--- src/rtl/uart_rx_fifo.sv ---
// 8N1 UART receiver with a 2-flop input synchronizer and a first-word-fall-through byte FIFO.
// Sticky frame_error/overflow flags clear only on reset.
module uart_rx_fifo #(
  parameter int unsigned START_SAMPLE   = 433,
  parameter int unsigned INTERVAL       = 868,
  parameter int unsigned FIFO_LOG_DEPTH = 4
) (
  input  logic       clk,
  input  logic       reset,
  input  logic       uart_rx,
  output logic [7:0] out_data,
  output logic       out_valid,
  input  logic       out_ready,
  output logic       frame_error,
  output logic       overflow,
  output logic       busy
);

  typedef enum logic [2:0] {IDLE, START, DATA, STOP, WAIT_HIGH} state_e;

  localparam int unsigned               DEPTH      = 1 << FIFO_LOG_DEPTH;
  localparam logic [31:0]               START_LAST = 32'(START_SAMPLE - 1);
  localparam logic [31:0]               BIT_LAST   = 32'(INTERVAL - 1);
  localparam logic [FIFO_LOG_DEPTH:0]   FULL_COUNT = (FIFO_LOG_DEPTH + 1)'(DEPTH);
  localparam logic [FIFO_LOG_DEPTH:0]   COUNT_ONE  = (FIFO_LOG_DEPTH + 1)'(1);
  localparam logic [FIFO_LOG_DEPTH-1:0] PTR_ONE    = FIFO_LOG_DEPTH'(1);

  logic [1:0] sync_q;
  logic       rx_s;

  state_e      state_q, state_d;
  logic [31:0] cnt_q, cnt_d;
  logic [2:0]  idx_q, idx_d;
  logic [7:0]  shift_q, shift_d;
  logic        frame_error_q, frame_error_d;
  logic        push_req;

  logic [7:0]                mem [DEPTH];
  logic [FIFO_LOG_DEPTH-1:0] wr_ptr_q, rd_ptr_q;
  logic [FIFO_LOG_DEPTH:0]   count_q;
  logic                      overflow_q;
  logic                      pop, push_ok;

  // NOTE: sequential state uses non-blocking assignments so every flop samples pre-edge values.
  always_ff @(posedge clk) begin
    if (reset) sync_q <= 2'b11;
    else       sync_q <= {sync_q[0], uart_rx};
  end

  assign rx_s = sync_q[1];

  always_ff @(posedge clk) begin
    if (reset) begin
      state_q       <= IDLE;
      cnt_q         <= '0;
      idx_q         <= '0;
      shift_q       <= '0;
      frame_error_q <= 1'b0;
    end else begin
      state_q       <= state_d;
      cnt_q         <= cnt_d;
      idx_q         <= idx_d;
      shift_q       <= shift_d;
      frame_error_q <= frame_error_d;
    end
  end

  // NOTE: every always_comb output gets a default first so no path can infer a latch.
  always_comb begin
    state_d       = state_q;
    cnt_d         = cnt_q;
    idx_d         = idx_q;
    shift_d       = shift_q;
    frame_error_d = frame_error_q;
    push_req      = 1'b0;
    unique case (state_q)
      IDLE: begin
        if (!rx_s) begin
          state_d = START;
          cnt_d   = '0;
        end
      end
      START: begin
        if (cnt_q == START_LAST) begin
          cnt_d   = '0;
          state_d = rx_s ? IDLE : DATA;
          idx_d   = '0;
        end else begin
          cnt_d = cnt_q + 32'd1;
        end
      end
      DATA: begin
        if (cnt_q == BIT_LAST) begin
          cnt_d          = '0;
          shift_d[idx_q] = rx_s;
          if (idx_q == 3'd7) state_d = STOP;
          else               idx_d   = idx_q + 3'd1;
        end else begin
          cnt_d = cnt_q + 32'd1;
        end
      end
      STOP: begin
        if (cnt_q == BIT_LAST) begin
          cnt_d = '0;
          if (rx_s) begin
            push_req = 1'b1;
            state_d  = IDLE;
          end else begin
            frame_error_d = 1'b1;
            state_d       = WAIT_HIGH;
          end
        end else begin
          cnt_d = cnt_q + 32'd1;
        end
      end
      WAIT_HIGH: begin
        if (rx_s) state_d = IDLE;
      end
      default: state_d = IDLE;
    endcase
  end

  // A full FIFO still accepts a byte when the head is popped in the same cycle.
  assign pop     = out_valid && out_ready;
  assign push_ok = push_req && ((count_q != FULL_COUNT) || pop);

  always_ff @(posedge clk) begin
    if (reset) begin
      wr_ptr_q   <= '0;
      rd_ptr_q   <= '0;
      count_q    <= '0;
      overflow_q <= 1'b0;
    end else begin
      if (push_ok) wr_ptr_q <= wr_ptr_q + PTR_ONE;
      if (pop)     rd_ptr_q <= rd_ptr_q + PTR_ONE;
      if (push_req && !push_ok) overflow_q <= 1'b1;
      case ({push_ok, pop})
        2'b10:   count_q <= count_q + COUNT_ONE;
        2'b01:   count_q <= count_q - COUNT_ONE;
        default: count_q <= count_q;
      endcase
    end
  end

  // NOTE: storage is not reset; count_q gates validity, so stale contents are never observed.
  always_ff @(posedge clk) begin
    if (push_ok) mem[wr_ptr_q] <= shift_q;
  end

  assign out_data    = mem[rd_ptr_q];
  assign out_valid   = (count_q != '0);
  assign frame_error = frame_error_q;
  assign overflow    = overflow_q;
  assign busy        = (state_q != IDLE);

endmodule
--- config.mk ---
export PLATFORM = asap7
export DESIGN_NAME = uart_rx_fifo
export DESIGN_NICKNAME = d
export VERILOG_FILES = /design/src/rtl/uart_rx_fifo.sv
export SDC_FILE = /design/constraint.sdc
export NUM_CORES = 1
export LEC_CHECK = 0
export BUFFER_PORTS_ARGS = -buffer_cell BUFx2_ASAP7_75t_R
export CAP_MARGIN = 40
export CELL_PAD_IN_SITES_DETAIL_PLACEMENT = 1
export CELL_PAD_IN_SITES_GLOBAL_PLACEMENT = 2
export CORE_UTILIZATION = 42
export CORNER = BC
export CTS_CLUSTER_DIAMETER = 8
export CTS_CLUSTER_SIZE = 10
export DETAILED_ROUTE_END_ITERATION = 8
export HOLD_SLACK_MARGIN = 8.0
export PLACE_DENSITY = 0.9
export SLEW_MARGIN = 20
export SYNTH_ARGS = -nofsm -noshare
export SYNTH_HDL_FRONTEND = slang
export SYNTH_SLANG_ARGS = --single-unit
--- constraint.sdc ---
# times in ps, capacitances in fF
create_clock -name clk -period 390 [get_ports clk]
set_input_delay 117 -clock clk [delete_from_list [all_inputs] [get_ports clk]]
set_output_delay 117 -clock clk [all_outputs]
set_load 5 [all_outputs]
==> reports/metrics.yaml, run 1 <==
run_status: "finished clean"
rsz_0062_raised_after_global_routing: "no"
cp-end-kind: "output pin"
postSynthRegisterBits: 195
cell_area_after_synthesis_um2: 143
pin_count: 16
synth_xor_xnor_area_share_pct: 1.46
grt_use_total_pct: 8.64
seq_area_frac_synth_pct: 39.8
hold_end: "sync_q[1]$_SDFF_PP1_"
first_global_vias: 8911
route.antenna.remaining_nets: 0
most-common-layout-cells: "DFFHQNx1_ASAP7_75t_R (193), NAND2x1_ASAP7_75t_R (160), INVx1_ASAP7_75t_R (89), AND2x2_ASAP7_75t_R (87), OA21x2_ASAP7_75t_R (85)"
power_density_mw_per_mm2: 12900
viasPerCell: 7.68
r2r-start: "cnt_q[14]$_SDFFE_PP0P_"
nFillCells: 2067
total_leakage_power_nw: 108
htree_num_levels: 4
clk_root_buffer_cell: "BUFx4_ASAP7_75t_R"
clock_network_fraction_of_design_power_pct: 34.9
layout_setup_ws_ps: 9.69
port_buffers: 15
post-place-cells: 1200
crit_path_max_fanout: 25
cap_viol_max_count: 0
grt_pass1_wl_um: 4570
gp_congestion: 0.557
post-synth-top-area-cell: "DFFHQNx1_ASAP7_75t_R"
p_sw_uw: 577
final_period_minus_worst_setup_slack_ps: 380
dr.pass1.iters: 4
max_buffers_root_to_sink: 2
area.sequential_um2: 56.9
wl_per_cell_um: 2.36
cts_inserted_buffers: 17
hpwlAfterDp_um: 1970
hold_path.class: "reg2reg"
critPathLaunchType: "flip-flop"
synthesis.area_per_instance_um2: 0.128
period_utilization_pct: 97.5
vias: 9514
crit-reg2reg-capture: "count_q[3]$_SDFFE_PP0P_"
synth.lib_cells_used.distinct: 35
final-max-slew-violation-count: 0
post_synth_inst_count: 1119
hold_path.startpoint: "sync_q[0]$_SDFF_PP1_"
timing.setup.tns_ps: 0
instances_no_fill: 1238
report.final.setup_viol: 0
irDropWorstVdd_mv: 4.35
internal_power_mw: 1.37
antenna_cells: 0
max_freq_mhz: 2630
largest_family_of_logic_cells_by_synthesized_area: "simple AND/OR/NAND/NOR gates"
cts.reportedPaths.clkPinSlew_ps: 16
yosys_warnings: 1
totalPowerFinal_mw: 1.95
pwr-share-comb_pct: 24.1
r2r_slack_ps: 73
clock_latency_ps: 66
worst_slew_margin_relative_to_its_limit_pct: 45.6
fin_nets: 1095
post-place-ws_ps: 45.0
gr-total-overflow: 0
most_frequent_standard_cell_in_the_layout_excluding_fill_and_tap_cells: "DFFHQNx1_ASAP7_75t_R"
postCtsHoldBufs: 0
fin_hold_ws_ps: 30.2
fp.dieArea_um2: 418
synth.top_cells.by_area: "DFFHQNx1_ASAP7_75t_R (40%), NAND2x1_ASAP7_75t_R (9.9%), OA21x2_ASAP7_75t_R (6.1%)"
chipWidth_um: 20.4
reg2reg_depth: 11
synth-simple-area-share_pct: 28.2
hold_violations: 0
die_height_um: 20.4
drt_first_iter_violations: 221
syn-num-nets: 1125
cts_tree: "done"
critical_path_required_ps: 273
grt_start_max_net_pins: 50
arrival_ps: 263
finish.utilization_pct: 44.6
multi_input_area_um2: 75.8
max_slew.worst_pin.slew_ps: 174
drive_gt1_share_pct: 31.7
timing.hold.worst_path_depth: 1
netSwitchingFraction_pct: 29.6
floorplan.initialDensity_pct: 42.3
clock-sinks: 195
synth.top_cell.area_share_pct: 39.8
post_dp_cell_area_um2: 143
core_rows: 68
final.setup_skew_ps: 5.21
synthToLayoutAreaGrowth_pct: 5.45
drt_drc_violations_left: 0
core_area_um2: 338
final_cell_area_um2: 151
synth-compound-area-share_pct: 23.1
power.share.sequential_pct: 41.0
critical_path_class: "reg2out"
routed_wl_um: 2920
synth-adder-area-share_pct: 0.286
==> worst max-delay path, stage by stage (launching register included) <==
cell	delay, ps
DFFHQNx2_ASAP7_75t_R	43
BUFx6f_ASAP7_75t_R	17
BUFx16f_ASAP7_75t_R	21
NAND2x1_ASAP7_75t_R	8
OA211x2_ASAP7_75t_R	28
OR3x1_ASAP7_75t_R	22
AND3x1_ASAP7_75t_R	14
AO21x1_ASAP7_75t_R	16
BUFx3_ASAP7_75t_R	17
==> routing by layer <==
| layer | GRT usage [%] | wire length [um] | up-vias |
|---|---|---|---|
| M1 | - | - | 3752 |
| M2 | 20.9 | 1250 | 5395 |
| M3 | 17.7 | 1450 | 335 |
| M4 | 2.01 | 197 | 32 |
| M5 | 1.31 | 30 | 0 |
| M6 | 0 | 0 | 0 |
| M7 | 0 | 0 | - |
==> Yosys cell counts (all sizes together) <==
cell type,number
AND2,87
AND3,57
AND4,23
AND5,4
AO21,39
AO211,1
AO31,3
AO32,4
AOI21,67
AOI211,8
AOI22,1
AOI221,1
BUF,83
DFFHQN,195
FA,2
INV,91
NAND2,161
NAND3,2
NOR2,10
OA21,85
OA211,61
OAI21,24
OR2,22
OR3,41
OR4,16
OR5,18
XNOR2,3
XOR2,10
==> state kept, by name, indices dropped and copies added, names as in the netlist, named ones only <==
signal / flops
cnt_q: 32
count_q: 5
frame_error: 1
idx_q: 3
mem: 128
overflow: 1
rd_ptr_q: 4
shift_q: 8
state_q: 3
sync_q: 2
wr_ptr_q: 4
==> cell type report <==
type | count | share of cell area [%]
Inverter | 91 | 2.68
Timing Repair Buffer | 34 | 2.51
Multi-Input combinational cell | 750 | 50.3
Tap cell | 136 | 2.63
Sequential cell | 195 | 37.7
Clock buffer | 23 | 3.25
Clock inverter | 9 | 0.909
==> what timing repair did <==
action | 4_1_cts | 5_1_grt
gates resized for setup | 6 | 21
setup buffers | 2 | 1
gates cloned | 0 | 2
setup endpoints to repair | 8 | 8
pin swaps | 0 | 1
==> logic make-up after synthesis <==
family,after synthesis
and+or+nand+nor,441
AOI/OAI and AO/OA,294
adders and majority gates,2
DFF,195
xor gates and xnor gates,13
buffers and inverters,174
==> worst max path at each step <==
stage	startpoint	end	slack [ps]	cells after the start
after floorplan	out_ready	count_q[3]$_SDFFE_PP0P_	51	11
after global placement	out_ready	count_q[3]$_SDFFE_PP0P_	50	12
after detailed placement	out_ready	count_q[3]$_SDFFE_PP0P_	45	12
after CTS	flip-flop	out_data[6]	0.5	6
after global routing	flip-flop	out_data[2]	0.6	8
final	flip-flop	out_data[2]	10	8
==> power groups by stage <==
stage	Sequential, mW	Clock, mW	Combinational (mW)
2_1_floorplan	0.816	0	0.384
3_3_place_gp	0.828	0	0.426
3_5_place_dp	0.829	0	0.429
4_1_cts	0.801	0.688	0.440
5_1_grt	0.798	0.709	0.490
6_report	0.798	0.679	0.470
No activity file was read; power rests on OpenSTA's default activity.
==> inputs of run 2 (changes only) <==
- CORE_UTILIZATION: 42 -> 33
- PLACE_DENSITY: 0.9 -> 0.76
==> reports/metrics.yaml, run 2 (same netlist as run 1, synthesis figures left out) <==
first_global_vias: 8665  # -2.8%
max_flop_register: "mem"
viasPerCell: 7.57  # -1.5%
most-common-layout-cells: "DFFHQNx1_ASAP7_75t_R (194), NAND2x1_ASAP7_75t_R (161), INVx1_ASAP7_75t_R (89), AND2x2_ASAP7_75t_R (87), OA21x2_ASAP7_75t_R (85)"
dr.pass1.iters: 3  # -1
clock_latency_ps: 68  # +2 ps
max_buffers_root_to_sink: 2  # unchanged
clk_root_buffer_cell: "BUFx4_ASAP7_75t_R"
global_route.usage.m4_pct: 1.82  # -0.19 points
run_status: "finished clean"
pin_count: 16  # unchanged
critical_path_class: "reg2out"
critPathLaunchType: "flip-flop"
antenna_cells: 0  # unchanged
cp.buffers_inverters: 4  # +1
critical_path.cell_chain: "BUFx3, BUFx4f, BUFx4f, NAND2x1, OA211x2, OA21x2, AO21x1, AO21x1, BUFx3"
post_dp_cell_area_um2: 144  # +0.51%
gr-max-usage-layer: "M2"
chipWidth_um: 22.8  # +12%
globalRoutem2Util_pct: 17.8  # -3.1 points
nFillCells: 2398  # +16%
crit_path_top_delay_cell: "DFFHQNx2_ASAP7_75t_R"
finish.utilization_pct: 35.4  # -9.2 points
worst_slew_margin_relative_to_its_limit_pct: 63.8  # +18 points
irDropWorstVdd_mv: 4.78  # +10%
clock-sinks: 195  # unchanged
fp.dieArea_um2: 520  # +24%
vias: 9512  # -0.021%
drt_first_iter_violations: 217  # -1.8%
critical_path_required_ps: 273  # about the same
power_density_mw_per_mm2: 12600  # -2.1%
cpPeakStageDelay_ps: 52  # +9 ps
final_cell_area_um2: 151  # about the same
final-max-slew-violation-count: 0  # unchanged
route.antenna.remaining_nets: 0  # unchanged
cp-end-kind: "output pin"
fin_nets: 1099  # +0.37%
cts.reportedPaths.clkPinSlew_ps: 15  # about the same
cts_inserted_buffers: 17  # unchanged
drive_gt1_share_pct: 31.7  # about the same
drt_drc_violations_left: 0  # unchanged
core_rows: 76  # +12%
hpwlAfterDp_um: 2090  # +6.0%
period_utilization_pct: 99.0  # +1.5 points
synthToLayoutAreaGrowth_pct: 5.38  # about the same
max_slew.worst_pin.slew_ps: 116  # -58.2 ps
max_freq_mhz: 2590  # -1.5%
hold_violations: 0  # unchanged
port_buffers: 15  # unchanged
total_leakage_power_nw: 108  # -0.38%
arrival_ps: 269  # +6 ps
final.setup_skew_ps: 6.05  # +0.840 ps
final_period_minus_worst_setup_slack_ps: 386  # +5.82 ps
most_frequent_standard_cell_in_the_layout_excluding_fill_and_tap_cells: "DFFHQNx1_ASAP7_75t_R"
routed_wl_um: 3090  # +5.8%
cap_viol_max_count: 0  # unchanged
largest_reg_flops: 128  # unchanged
rsz_0062_raised_after_global_routing: "yes"
m3_usage_pct: 13.9  # -3.8 points
totalPowerFinal_mw: 1.91  # -2.1%
grt_pass1_wl_um: 4730  # +3.4%
hold_path.class: "reg2reg"
timing.critical_path.max_delay_family: "compound AO/OA/AOI/OAI gates"
core_area_um2: 426  # +26%
floorplan.initialDensity_pct: 33.6  # -8.7 points
report.final.setup_viol: 0  # unchanged
wl_per_cell_um: 2.46  # +4.2%
gp_congestion: 0.550  # -1.2%
gr-total-overflow: 0  # unchanged
crit_path_max_fanout: 5  # -80%
die_height_um: 22.8  # +12%
cts_tree: "done"
grt_use_total_pct: 7.21  # -1.4 points
largest_registers_ranked_by_flip_flop_count: "mem (128), cnt_q (32), shift_q (8)"
postCtsHoldBufs: 0  # unchanged
grt_start_max_net_pins: 49  # -2.0%
htree_num_levels: 4  # unchanged
## run 2: per-stage QoR
stage	hold slack (ps)	cells	setup TNS [ps]	setup slack, ps
after detailed placement	31.1	1219	0	47.9
after global placement	30.8	1218	0	48.1
after CTS	31.5	1253	-0.0948	-0.0948
after floorplan	30.4	1119	0	50.9
final	31.2	1257	0	3.87
after global routing	31.9	1257	-51.1	-7.40
## run 2: worst reg2reg max path: stages (launching register included)
cell                  delay (ps)
DFFHQNx1_ASAP7_75t_R          51
AND4x1_ASAP7_75t_R            28
AND5x2_ASAP7_75t_R            38
AND3x4_ASAP7_75t_R            36
AO31x2_ASAP7_75t_R            25
INVx1_ASAP7_75t_R             11
FAx1_ASAP7_75t_R              24
INVx1_ASAP7_75t_R             14
FAx1_ASAP7_75t_R              24
OR4x1_ASAP7_75t_R             19
AND4x1_ASAP7_75t_R            23
AO21x1_ASAP7_75t_R            12
## run 2: layout make-up
| cell class | instances | area (um^2) | share of cell area, % |
|---|---|---|---|
| flip-flops and latches | 195 | 56.9 | 37.8 |
| clock buffers | 22 | 4.34 | 2.88 |
| repair buffers | 38 | 4.20 | 2.79 |
| inverters | 91 | 4.01 | 2.66 |
| multi-input cells | 750 | 75.7 | 50.3 |
| well taps | 152 | 4.43 | 2.94 |
| clock inverters | 9 | 1.05 | 0.697 |
## run 2: per-layer routing
layer  share of wire, %  wire length [um]
M7                    0                 0
M6                    0                 0
M5                  1.3                39
M4                  5.1               159
M3                   47              1470
M2                   46              1430
## run 2: where the power goes
part | total (mW) | switching [mW] | internal, mW
clock | 0.626 | 0.300 | 0.326
combinational | 0.481 | 0.252 | 0.228
sequential | 0.799 | 0.0192 | 0.780
## run 2: path summary, 6_finish.rpt
path / start / end / slack, ps / depth (start not counted)
hold / removal: sync_q[0]$_SDFF_PP1_ / sync_q[1]$_SDFF_PP1_ / 31 / 1
hold reg to reg: sync_q[0]$_SDFF_PP1_ / sync_q[1]$_SDFF_PP1_ / 31 / 1
setup reg to reg: cnt_q[14]$_SDFFE_PP0P_ / count_q[3]$_SDFFE_PP0P_ / 75 / 11
setup / recovery: flip-flop / out_data[1] / 4 / 9
## run 2: repair_timing
item | in CTS | in global routing
gates resized for setup | 6 | 22
endpoints found under the setup margin | 8 | 8
gates cloned | 0 | 2
pin swaps | 0 | 2
setup buffers | 3 | 2
==> inputs of run 3 (changes only) <==
- CTS_BUF_LIST: default -> BUFx8_ASAP7_75t_R
==> reports/metrics.yaml, run 3 (same netlist as run 1, synthesis figures left out) <==
post-place-cells: 1219  # unchanged
grt_use_total_pct: 7.19  # -0.014 points
largest_reg_flops: 128  # unchanged
wl_per_cell_um: 2.46  # about the same
clock_latency_ps: 52  # -16 ps
chipWidth_um: 22.8  # unchanged
floorplan.initialDensity_pct: 33.6  # unchanged
first_global_vias: 8648  # -0.20%
largest_registers_ranked_by_flip_flop_count: "mem (128), cnt_q (32), shift_q (8)"
critical_path_required_ps: 273  # about the same
final.setup_skew_ps: 4.95  # -1.10 ps
dr.pass1.iters: 4  # +1
drt_first_iter_violations: 240  # +11%
run_status: "finished clean"
r2r_slack_ps: 73  # -2 ps
core_rows: 76  # unchanged
timing.hold.worst_path_depth: 1  # unchanged
clock-sinks: 195  # unchanged
crit_path_top_delay_cell: "DFFHQNx2_ASAP7_75t_R"
max_freq_mhz: 2640  # +2.1%
most_frequent_standard_cell_in_the_layout_excluding_fill_and_tap_cells: "DFFHQNx1_ASAP7_75t_R"
crit_path_max_fanout: 8  # +3
multi_input_area_um2: 75.7  # unchanged
hpwlAfterDp_um: 2090  # unchanged
hold_end: "sync_q[1]$_SDFF_PP1_"
hold_path.class: "reg2reg"
r2r-start: "cnt_q[14]$_SDFFE_PP0P_"
final_period_minus_worst_setup_slack_ps: 378  # -8.02 ps
wl_m2_um: 1420  # -0.35%
worst_slew_margin_relative_to_its_limit_pct: 63.5  # -0.33 points
htree_num_levels: 4  # unchanged
route.m3.wl_um: 1470  # +0.27%
critPathLaunchType: "flip-flop"
drt_drc_violations_left: 0  # unchanged
cp_num_cells: 8  # -1
arrival_ps: 261  # -8 ps
cts_inserted_buffers: 17  # unchanged
max_buffers_root_to_sink: 2  # unchanged
cap_viol_max_count: 0  # unchanged
drive_gt1_share_pct: 31.5  # -0.18 points
period_utilization_pct: 97.0  # -2.1 points
hold_path.startpoint: "sync_q[0]$_SDFF_PP1_"
vias: 9387  # -1.3%
cp.buffers_inverters: 3  # -1
viasPerCell: 7.47  # -1.3%
crit-reg2reg-capture: "count_q[3]$_SDFFE_PP0P_"
cpPeakStageDelay_ps: 56  # +4 ps
die_height_um: 22.8  # unchanged
report.final.setup_viol: 0  # unchanged
reg2reg_depth: 11  # unchanged
port_buffers: 15  # unchanged
hold_violations: 0  # unchanged
clk_root_buffer_cell: "BUFx8_ASAP7_75t_R"
antenna_cells: 0  # unchanged
final-max-slew-violation-count: 0  # unchanged
pin_count: 16  # unchanged
rsz_0062_raised_after_global_routing: "no"
cp-end-kind: "output pin"
max_flop_register: "mem"
fin_hold_ws_ps: 31.2  # -0.0215 ps
routed_wl_um: 3090  # about the same
power_density_mw_per_mm2: 12000  # -4.9%
totalPowerFinal_mw: 1.80  # -5.5%
timing.setup.tns_ps: 0  # unchanged
max_slew.worst_pin.slew_ps: 117  # +1.06 ps
fin_nets: 1099  # unchanged
cts.reportedPaths.clkPinSlew_ps: 16  # +2 ps
area.sequential_um2: 56.9  # unchanged
gr-total-overflow: 0  # unchanged
nFillCells: 2412  # +0.58%
critical_path_class: "reg2out"
total_leakage_power_nw: 106  # -1.5%
layout_setup_ws_ps: 11.9  # +8.02 ps
core_area_um2: 426  # unchanged
irDropWorstVdd_mv: 4.20  # -12%
synthToLayoutAreaGrowth_pct: 4.63
gp_congestion: 0.550  # unchanged
cts_tree: "done"
grt_pass1_wl_um: 4720  # about the same
fp.dieArea_um2: 520  # unchanged
wl_m4_um: 153  # -3.8%
postCtsHoldBufs: 0  # unchanged
instances_no_fill: 1257  # unchanged
post-place-ws_ps: 47.9  # unchanged
critical_path.cell_chain: "BUFx6f, BUFx4f, NAND2x1, OA211x2, OR3x1, AND3x1, AO21x1, BUFx3"
most-common-layout-cells: "DFFHQNx1_ASAP7_75t_R (194), NAND2x1_ASAP7_75t_R (161), INVx1_ASAP7_75t_R (91), AND2x2_ASAP7_75t_R (87), OA21x2_ASAP7_75t_R (85)"
timing.critical_path.max_delay_family: "buffers and inverters"
route.antenna.remaining_nets: 0  # unchanged
grt_start_max_net_pins: 49  # unchanged
[run 3: changes by cell type in the layout (fill, tap and decap cells not counted), sizes merged]
cell / before / now
BUF: 60 / 57
INV: 99 / 102
[run 3: area by class of cell]
class / instances / area share (%)
Clock buffer: 19 / 2.22
Clock inverter: 12 / 0.829
Inverter: 91 / 2.67
Multi-Input combinational cell: 750 / 50.6
Sequential cell: 195 / 38.0
Tap cell: 152 / 2.96
Timing Repair Buffer: 38 / 2.65
[run 3: how the worst max path moves through the flow]
| stage | end | from | slack, ps |
|---|---|---|---|
| 2_1_floorplan | count_q[3]$_SDFFE_PP0P_ | out_ready | 51 |
| 3_3_place_gp | count_q[3]$_SDFFE_PP0P_ | out_ready | 48 |
| 3_5_place_dp | count_q[3]$_SDFFE_PP0P_ | out_ready | 48 |
| 4_1_cts | out_data[6] | flip-flop | 2 |
| 5_1_grt | out_data[5] | flip-flop | 2 |
| 6_report | out_data[4] | flip-flop | 12 |
[run 3: stage by stage]
stage	cell area [um^2]	utilization [%]
after floorplan	143	-
after global placement	144	33.7
after detailed placement	144	33.8
after CTS	148	34.9
after global routing	150	35.2
final	150	35.2
[run 3: routing by layer]
layer / GRT usage (%) / vias up / share of wire, %
M1: - / 3759 / -
M2: 17.7 / 5324 / 46
M3: 13.9 / 275 / 48
M4: 1.79 / 29 / 5.0
M5: 1.75 / 0 / 1.4
M6: 0 / 0 / 0
M7: 0 / - / 0
[run 3: power by group]
part           switching (mW)  internal, mW
Sequential             0.0207         0.779
Clock                   0.289         0.239
Combinational           0.251         0.221
Total                   0.561          1.24
[run 3: what timing repair did]
item / 4_1_cts / 5_1_grt
gates resized for setup: 1 / 11
endpoints found under the setup margin: 1 / 8
pin swaps: 0 / 1
gates cloned: 0 / 3
setup buffers: 0 / 4
